<file path="src/rtl/clock_div_controller.sv">
// Run-time toggle clock divider with a glitch-free half-period
// reload through a valid/ready config handshake.
module clock_div_controller #(
  parameter int unsigned      CNT_W        = 32,
  parameter logic [CNT_W-1:0] DEFAULT_HALF = 4999
) (
  input  logic             clk,
  input  logic             rst,
  input  logic             en,
  input  logic             cfg_valid,
  input  logic [CNT_W-1:0] cfg_half,
  output logic             cfg_ready,
  output logic             clk_out,
  output logic             tick,
  output logic             running,
  output logic [CNT_W-1:0] cur_half
);

  typedef enum logic [1:0] {
    IDLE,
    RUN,
    STOP
  } state_e;

  state_e           state_q, state_d;
  logic [CNT_W-1:0] cntr_q, cntr_d;
  logic [CNT_W-1:0] act_q, act_d;
  logic [CNT_W-1:0] phalf_q, phalf_d;
  logic             clk_q, clk_d;
  logic             tick_q, tick_d;
  logic             pend_q, pend_d;
  logic             rdy_q, rdy_d;
  logic             term;
  logic             apply;

  always_ff @(posedge clk or posedge rst) begin
    if (rst) begin
      state_q <= IDLE;
      cntr_q  <= '0;
      act_q   <= DEFAULT_HALF;
      phalf_q <= '0;
      clk_q   <= 1'b0;
      tick_q  <= 1'b0;
      pend_q  <= 1'b0;
      rdy_q   <= 1'b1;
    end else begin
      state_q <= state_d;
      cntr_q  <= cntr_d;
      act_q   <= act_d;
      phalf_q <= phalf_d;
      clk_q   <= clk_d;
      tick_q  <= tick_d;
      pend_q  <= pend_d;
      rdy_q   <= rdy_d;
    end
  end

  always_comb begin
    state_d = state_q;
    cntr_d  = cntr_q;
    act_d   = act_q;
    phalf_d = phalf_q;
    clk_d   = clk_q;
    tick_d  = 1'b0;
    pend_d  = pend_q;
    rdy_d   = rdy_q;
    apply   = 1'b0;
    term    = (cntr_q == act_q);
    unique case (state_q)
      IDLE: begin
        cntr_d = '0;
        clk_d  = 1'b0;
        apply  = pend_q;
        if (en) state_d = RUN;
      end
      RUN: begin
        cntr_d = term ? '0 : cntr_q + 1'b1;
        if (!en && !clk_q) begin
          // low phase may be cut short; output is already low
          state_d = IDLE;
          cntr_d  = '0;
        end else begin
          if (term) begin
            clk_d  = ~clk_q;
            tick_d = ~clk_q;
            apply  = pend_q & clk_q;
          end
          if (!en) state_d = term ? IDLE : STOP;
        end
      end
      STOP: begin
        cntr_d = term ? '0 : cntr_q + 1'b1;
        if (term) begin
          clk_d   = 1'b0;
          state_d = IDLE;
          apply   = pend_q;
        end
      end
      default: state_d = IDLE;
    endcase
    // apply needs a pending config, so it never races a transfer
    if (apply) begin
      act_d  = phalf_q;
      pend_d = 1'b0;
      rdy_d  = 1'b1;
    end else if (cfg_valid && rdy_q) begin
      phalf_d = cfg_half;
      pend_d  = 1'b1;
      rdy_d   = 1'b0;
    end
  end

  assign cfg_ready = rdy_q;
  assign clk_out   = clk_q;
  assign tick      = tick_q;
  assign running   = (state_q != IDLE);
  assign cur_half  = act_q;

endmodule

</file>
<file path="config.mk">
export PLATFORM = asap7
export DESIGN_NAME = clock_div_controller
export DESIGN_NICKNAME = d
export VERILOG_FILES = /design/src/rtl/clock_div_controller.sv
export SDC_FILE = /design/constraint.sdc
export NUM_CORES = 1
export LEC_CHECK = 0
export ABC_AREA = 1
export BUFFER_PORTS_ARGS = -buffer_cell BUFx4_ASAP7_75t_R
export CAP_MARGIN = 20
export CORE_ASPECT_RATIO = 0.5
export CORE_UTILIZATION = 45
export CORNER = WC
export DETAILED_ROUTE_END_ITERATION = 10
export PLACE_DENSITY = 0.75
export SLEW_MARGIN = 20
export SYNTH_ARGS = -nofsm -noshare
export SYNTH_HDL_FRONTEND = slang
export SYNTH_SLANG_ARGS = --single-unit
</file>
<file path="constraint.sdc">
# times in ps, capacitances in fF
create_clock -name clk -period 840 [get_ports clk]
set_input_delay 252 -clock clk [delete_from_list [all_inputs] [get_ports clk]]
set_output_delay 252 -clock clk [all_outputs]
set_load 1 [all_outputs]
</file>
==> impl_metrics.toml, run 1 <==
[outcome]
status = "complete, no violations"

[synth]
syn_inst = 715
synthAdderAreaFrac = 0
post-synth-top-count-cell = "NAND2x1"
ys_warn_count = 1
ys_seq_area_frac = 0.384
syn_area_per_cell_sq_um = 0.141
synth-xor-area-share = 0.136
synth_top_area_frac = 0.384
syn-cell-area_sq_um = 101
synth_top_area_cell = "DFFASRHQNx1"
async_reset_ff_frac = 1.00
synth_common_cells = "NAND2x1 (144), INVx1 (106), DFFASRHQNx1 (102)"
synth_compound_area_frac = 0.135
ys_types = 31
ys_ff_latch = 102
synthSimpleGateAreaFrac = 0.260
yosys-top-cells-area = "DFFASRHQNx1 (38%), NAND2x1 (13%), OAI21x1 (12%), XOR2x2 (8.1%), XNOR2x2 (4.6%)"
synthFlopType = "DFFASRHQNx1"
synth_comb_area_leader = "simple AND/OR/NAND/NOR gates"

[place]
dp_hpwl_um = 1380
place.port_buffers = 71
gp_congestion = 0.566
dp.cells = 943

[timing]
min_period_over_period = 0.737
timing.fmax_mhz = 1610
layout_min_cycle_time_ps = 619
setup-tns-final_ps = 0
report.final.slew_viol_count = 0
tightest_slew_ps = 237
setup_viol = 0
hold_viol = 0
rsz0062_at_grt = "no"
relSlewSlack = 0.258
skew_ps = 8.59

[worst_setup_path]
cp-start-kind = "flip-flop"
rr_endpoint = "phalf_q[7]"
cp.arrival_ps = 690
r2r_slack_ps = 221
critPathCaptureType = "flip-flop"
r2r_start = "cntr_q[25]"
path_class = "flip-flop to flip-flop"
required_ps = 910
crit_start = "cntr_q[25]"
r2r_cells = 10
crit_fanout = 22

[grt]
grt_pass1_vias = 5487
grt_usage = 0.0742
grt_max_degree = 79
grt_first_pass_wirelength_um = 2790
grt_overflow = 0

[clocking]
cts-root-buf = "BUFx4"
postCtsHoldBufs = 0
clk_latency_ps = 100
clock_path_buffers = 2
numCtsBuffers = 9
cts_tree = "done"
clk_pin_slew_ps = 46
cts_max_level = 3
ctsResizeCount = 0
cts_setup_buffers = 0
cts.sinks = 102

[drt]
drc_errors = 0
drt_iter0_markers = 100
final_antenna_net_count = 0
routed-via-count = 6134
routed_via_density = 6.39
wl_per_cell_um = 1.84
routed_wl_um = 1770
drtPass1Iterations = 4

[power_and_ir_drop]
ir_worst_vdd_mv = 1.32
power_density_nw_per_um2 = 4500
leakage_nw = 1150

[die]
die_area_sq_um = 291
die_h_um = 12.6
io-pin-count = 72
chipWidth_um = 23.2
num_rows = 38
start_util = 0.465
core_area_sq_um = 217

[worst_hold_path]
hold_end = "pend_q"
holdPathStages = 1
hp-start = "pend_q"
holdCritPathClass = "flip-flop to flip-flop"

[layout]
finish.net_count = 916
drive_above_1_share = 0.259
areaGrowthSynthToFinish_pct = 13.2
diodes = 0
nFillCells = 1094
stdcell_count = 960

[job]
maxCapViolations = 0
[kinds of logic after synthesis]
family,count (synthesis)
compound gates,118
other cells,1
simple gates,273
flops,102
xor+xnor,85
buf+inv,136
[sequential cells by signal, indices dropped and copies added (netlist names)]
| name | count |
|---|---|
| cfg_ready | 1 |
| clk_out | 1 |
| cntr_q | 32 |
| cur_half | 32 |
| pend_q | 1 |
| phalf_q | 32 |
| state_q | 2 |
| tick | 1 |
[metal layers]
metal | GRT usage | routed length [um]
M7 | 0 | 0
M2 | 0.187 | 738
M4 | 0.0245 | 157
M3 | 0.137 | 822
M6 | 0 | 0
M5 | 0.0172 | 49
[worst max-delay path: stages, from the launching register on]
cell,delay (ps)
DFFASRHQNx1,139
XOR2x2,70
NOR2x1,18
NAND2x1,23
NOR2x1,19
NAND2x1,24
OAI21x1,30
AOI21x1,91
BUFx3,108
NAND2x1,41
NAND2x2,21
[stage by stage]
step / total power (W) / worst slack [ps] / util / cell area, sq um / hold WS (ps)
after floorplan: 0.000414 / 266 / - / 105 / 82.2
after global placement: 0.000450 / 231 / 0.515 / 112 / 85.9
after detailed placement: 0.000454 / 226 / 0.515 / 112 / 86.8
after CTS: 0.000512 / 221 / 0.523 / 113 / 86.1
after global routing: 0.000535 / 198 / 0.526 / 114 / 89.8
final: 0.000513 / 221 / 0.526 / 114 / 84.3
[report_power, final]
group | switching (W) | internal [W]
logic | 0.000143 | 0.000130
registers | 0.0000358 | 0.000143
clock network | 0.0000380 | 0.0000215
total | 0.000217 | 0.000295
[cells in the final DEF (no fill, tap or decap), drive strengths merged, types with 15 or more instances in the layout]
cell type	n
NOR2	52
INV	112
XNOR2	33
DFFASRHQN	102
TIEHI	102
OAI21	101
AND2	15
BUF	91
AND3	17
XOR2	52
NAND2	174
[worst max path at each step]
stage / to / slack [ps] / cells after the start
after global routing: phalf_q[18] / 198 / 10
after floorplan: cfg_ready / 266 / 1
after CTS: phalf_q[7] / 221 / 10
after global placement: phalf_q[14] / 231 / 10
after detailed placement: phalf_q[7] / 226 / 10
final: phalf_q[7] / 221 / 10
[cell type report]
class,count,area (sq um),area share
tie,102,4.46,0.0391
multi-input combinational,476,53.5,0.469
inverter,109,4.87,0.0427
timing repair buffer,80,8.56,0.0751
clock buffer,11,1.17,0.0102
tap,76,2.22,0.0194
clock inverter,4,0.583,0.00512
sequential,102,38.7,0.339
Power figures use the tool's default switching activity.
==> run 2, diff against run 1 <==
- ABC_AREA: 1 -> 0
- PLACE_DENSITY: 0.75 -> 0.73
- clock period: 840 -> 610 ps (I/O delays scaled with it)
==> impl_metrics.toml, run 2 <==
[grt]
grt_pass1_vias = 7305
grt_overflow = 0
grt_first_pass_wirelength_um = 3830
grt_usage = 0.101
grt_max_degree = 43

[clocking]
clock_path_buffers = 2
cts_tree = "done"
clk_pin_slew_ps = 48
numCtsBuffers = 9
clk_latency_ps = 102
cts.sinks = 102
cts-root-buf = "BUFx4"
cts_max_level = 3
ctsResizeCount = 0

[drt]
routed_via_density = 8.35
drt_iter0_markers = 268
drc_errors = 0
routed_wl_um = 2500
m4_length_um = 292
drtPass1Iterations = 4
final_antenna_net_count = 0
wl_m3_um = 1250
m2_length_um = 898
routed-via-count = 8397
wl_per_cell_um = 2.48
top_layer = "M5"

[timing]
tightest_slew_ps = 200
setup-tns-final_ps = 0
rsz0062_at_grt = "no"
layout_min_cycle_time_ps = 590
hold_viol = 0
setup_viol = 0
relSlewSlack = 0.376
skew_ps = 8.99
min_period_over_period = 0.967
report.final.slew_viol_count = 0
timing.fmax_mhz = 1700

[synth]
async_reset_ff_frac = 1.00
synth_top_area_cell = "DFFASRHQNx1"
yosys-top-cells-area = "DFFASRHQNx1 (38%), OR3x1 (13%), AND5x1 (4.5%), INVx1 (4.3%), AO21x1 (4.3%)"
syn_inst = 767
ys_seq_area_frac = 0.380
synthFlopType = "DFFASRHQNx1"
synth_top_area_frac = 0.380
syn_area_per_cell_sq_um = 0.133
ys_types = 34
post-synth-top-count-cell = "OR3x1"
ys_warn_count = 1
synth_common_cells = "OR3x1 (146), DFFASRHQNx1 (102), INVx1 (101)"
syn-cell-area_sq_um = 102
ys_ff_latch = 102

[die]
io-pin-count = 72
die_h_um = 12.6
core_area_sq_um = 223
die_area_sq_um = 294
num_rows = 39
start_util = 0.455
chipWidth_um = 23.3

[layout]
final_cell_mix = "OR3x1 (146), DFFASRHQNx1 (102), TIEHIx1 (102), INVx1 (99), BUFx4 (80)"
diodes = 0
nFillCells = 1158
drive_above_1_share = 0.266
stdcell_count = 1006
utilization = 0.518
areaGrowthSynthToFinish_pct = 13.9
final_common_cell = "OR3x1"
final_area_sq_um = 116
finish.net_count = 959

[worst_setup_path]
r2r_slack_ps = 25
path_class = "flip-flop to output pin"
required_ps = 427
cp-start-kind = "flip-flop"
crit_fanout = 15
critPathCaptureType = "output pin"
cp.arrival_ps = 407

[place]
placed_cell_area_sq_um = 113
place.port_buffers = 71
gp_congestion = 0.615
dp.cells = 987
dp_hpwl_um = 1790

[power_and_ir_drop]
p_total_w = 0.000657
ir_worst_vdd_mv = 2.35
leakage_nw = 1120
power_density_nw_per_um2 = 5680

[worst_hold_path]
holdCritPathClass = "flip-flop to flip-flop"

[job]
maxCapViolations = 0

[outcome]
status = "complete, no violations"
-- run 2: metal layers --
metal,vias up,track usage
M7,-,0
M6,0,0
M5,0,0.0198
M4,91,0.0265
M3,746,0.203
M2,4599,0.247
M1,2961,-
-- run 2: power breakdown --
group	internal (W)	switching (W)
sequential	0.000208	0.0000562
combinational	0.000171	0.000127
clock	0.0000357	0.0000579
total	0.000415	0.000241
-- run 2: worst paths after layout --
kind,depth (start not counted),start,to
max,3,state_q[1],running
min,1,cfg_ready,cfg_ready
max reg2reg,7,cntr_q[13],phalf_q[27]
min reg2reg,1,cfg_ready,cfg_ready
max in group asynchronous,3,rst,phalf_q[20]
min in group asynchronous,2,rst,cntr_q[21]
-- run 2: kinds of logic (layout without fill, tap and decap cells) --
group / count (synthesis) / count (layout) / share of synthesized area
other cells: 1 / 102 / 0.000430
flops: 102 / 102 / 0.380
compound gates: 171 / 171 / 0.189
fa+ha+maj: 1 / 1 / 0.00129
simple gates: 275 / 275 / 0.256
buf+inv: 171 / 231 / 0.0998
xor+xnor: 46 / 46 / 0.0726
-- run 2: final cells by class --
| cell class | count | area [sq um] | area share |
|---|---|---|---|
| clock buffer | 11 | 1.30 | 0.0112 |
| clock inverter | 5 | 0.991 | 0.00856 |
| inverter | 101 | 4.48 | 0.0387 |
| multi-input combinational | 493 | 52.8 | 0.456 |
| sequential | 102 | 38.7 | 0.334 |
| tap | 78 | 2.27 | 0.0196 |
| tie | 102 | 4.46 | 0.0385 |
| timing repair buffer | 114 | 10.8 | 0.0933 |
-- run 2: timing repair --
action                                  4_1_cts  5_1_grt
endpoints found under the setup margin        0        1
hold buffers                                  0        0
setup buffers                                 0        3
-- run 2: worst max-delay path, stage by stage, from the launching register on --
cell and delay [ps]:
DFFASRHQNx1 128, AND2x2 64, INVx2 52, BUFx4 59
-- run 2: stage by stage --
step	setup WS [ps]	hold WS, ps
2_1_floorplan	65.2	80.1
3_3_place_gp	43.6	82.9
5_1_grt	6.06	85.7
3_5_place_dp	42.0	83.4
6_report	20.3	82.2
4_1_cts	12.0	82.6
==> run 3, diff against run 2 <==
- CORE_UTILIZATION: 45 -> 43
- PLACE_DENSITY: 0.73 -> 0.71
==> impl_metrics.toml, run 3 (synthesis gave the netlist of run 2 again) <==
[power_and_ir_drop]
power_density_nw_per_um2 = 5840
leakage_nw = 1130
p_total_w = 0.000675
ir_worst_vdd_mv = 2.45

[drt]
m4_length_um = 278
final_antenna_net_count = 0
drtPass1Iterations = 4
wl_m3_um = 1260
wl_per_cell_um = 2.54
routed-via-count = 8380
routed_via_density = 8.39
routed_wl_um = 2530
top_layer = "M5"
drt_iter0_markers = 267
m2_length_um = 937
drc_errors = 0

[layout]
final_cell_mix = "OR3x1 (146), DFFASRHQNx1 (102), TIEHIx1 (102), INVx1 (99), BUFx4 (71)"
utilization = 0.506
final_common_cell = "OR3x1"
diodes = 0
drive_above_1_share = 0.261
finish.net_count = 953
areaGrowthSynthToFinish_pct = 13.7

[clocking]
ctsResizeCount = 0
numCtsBuffers = 9
clk_pin_slew_ps = 29
cts-root-buf = "BUFx8"
cts_max_level = 3
cts.sinks = 102
clk_latency_ps = 82
cts_setup_buffers = 0
postCtsHoldBufs = 0
clock_path_buffers = 2
cts_tree = "done"

[worst_setup_path]
r2r_start = "cntr_q[7]"
r2r_slack_ps = 29
critPathCaptureType = "flip-flop"
critPathTopFamily = "simple AND/OR/NAND/NOR gates"
cp-start-kind = "flip-flop"
cp.arrival_ps = 654
path_class = "flip-flop to flip-flop"
max_stage_delay_ps = 128
rr_endpoint = "cntr_q[29]"
crit_chain = "XOR2x2, OR4x1, OR4x1, OR4x1, BUFx3, AND2x2, OA211x2"
crit_buf_inv = 1
crit_fanout = 26
required_ps = 683
worst_path_most_repeated_cell = "OR4x1"
cp_slowest_cell = "DFFASRHQNx1"
r2r_cells = 7
cp_num_cells = 7

[worst_hold_path]
holdCritPathClass = "flip-flop to flip-flop"
holdPathStages = 1
hp-start = "cfg_ready"
hold_end = "cfg_ready"

[timing]
rsz0062_at_grt = "no"
timing.fmax_mhz = 1720
setup_slack_ps = 28.7
hold_viol = 0
relSlewSlack = 0.235
setup-tns-final_ps = 0
tightest_slew_ps = 245
skew_ps = 6.47
holdWs_ps = 84.5
setup_viol = 0
layout_min_cycle_time_ps = 581
report.final.slew_viol_count = 0
min_period_over_period = 0.953

[die]
io-pin-count = 72
die_h_um = 12.9
start_util = 0.445
die_area_sq_um = 306
num_rows = 39
chipWidth_um = 23.7
core_area_sq_um = 229

[place]
place.port_buffers = 71
dp_hpwl_um = 1800
gp_congestion = 0.592
dpl_worst_slack_ps = 42.5

[grt]
grt_max_degree = 65
grt_first_pass_wirelength_um = 3860
grt_usage = 0.0992
grt_overflow = 0
grt_pass1_vias = 7152

[outcome]
status = "complete, no violations"

[job]
maxCapViolations = 0
[run 3: per-stage QoR]
step           std cells  area (sq um)
3_5_place_dp         984           113
6_report             999           116
4_1_cts              999           116
3_3_place_gp         984           113
2_1_floorplan        868           106
5_1_grt              999           116
[run 3: routing by layer]
metal	vias to the layer above	global-route usage
M6	0	0
M7	-	0
M5	0	0.0202
M2	4639	0.237
M1	2948	-
M4	87	0.0254
M3	706	0.201
[run 3: area by class of cell]
class                      count  area, sq um
fill                        1167          113
multi-input combinational    493         52.8
sequential                   102         38.7
timing repair buffer         108         10.4
inverter                     101         4.48
tie                          102         4.46
tap                           78         2.27
clock buffer                  10         1.75
clock inverter                 5        0.744
[run 3: worst max path at each step]
| stage | to | startpoint |
|---|---|---|
| finish | cntr_q[29] | cntr_q[7] |
| detailed placement | cntr_q[29] | cntr_q[24] |
| global placement | cntr_q[30] | cntr_q[10] |
| global route | cntr_q[29] | cntr_q[24] |
| floorplan | cntr_q[29] | cntr_q[10] |
| CTS | cntr_q[30] | cntr_q[10] |
[run 3: report_power, final]
group | leakage [nW] | switching (W) | internal, W
combinational | 855 | 0.000131 | 0.000173
sequential | 230 | 0.0000555 | 0.000209
clock | 42.1 | 0.0000579 | 0.0000481
total | 1130 | 0.000244 | 0.000430
[run 3: worst reg2reg max path: stages, from the launching register on]
cell and delay, ps:
DFFASRHQNx1 128, XOR2x2 60, OR4x1 59, OR4x1 58, OR4x1 69, BUFx3 64
AND2x2 75, OA211x2 60
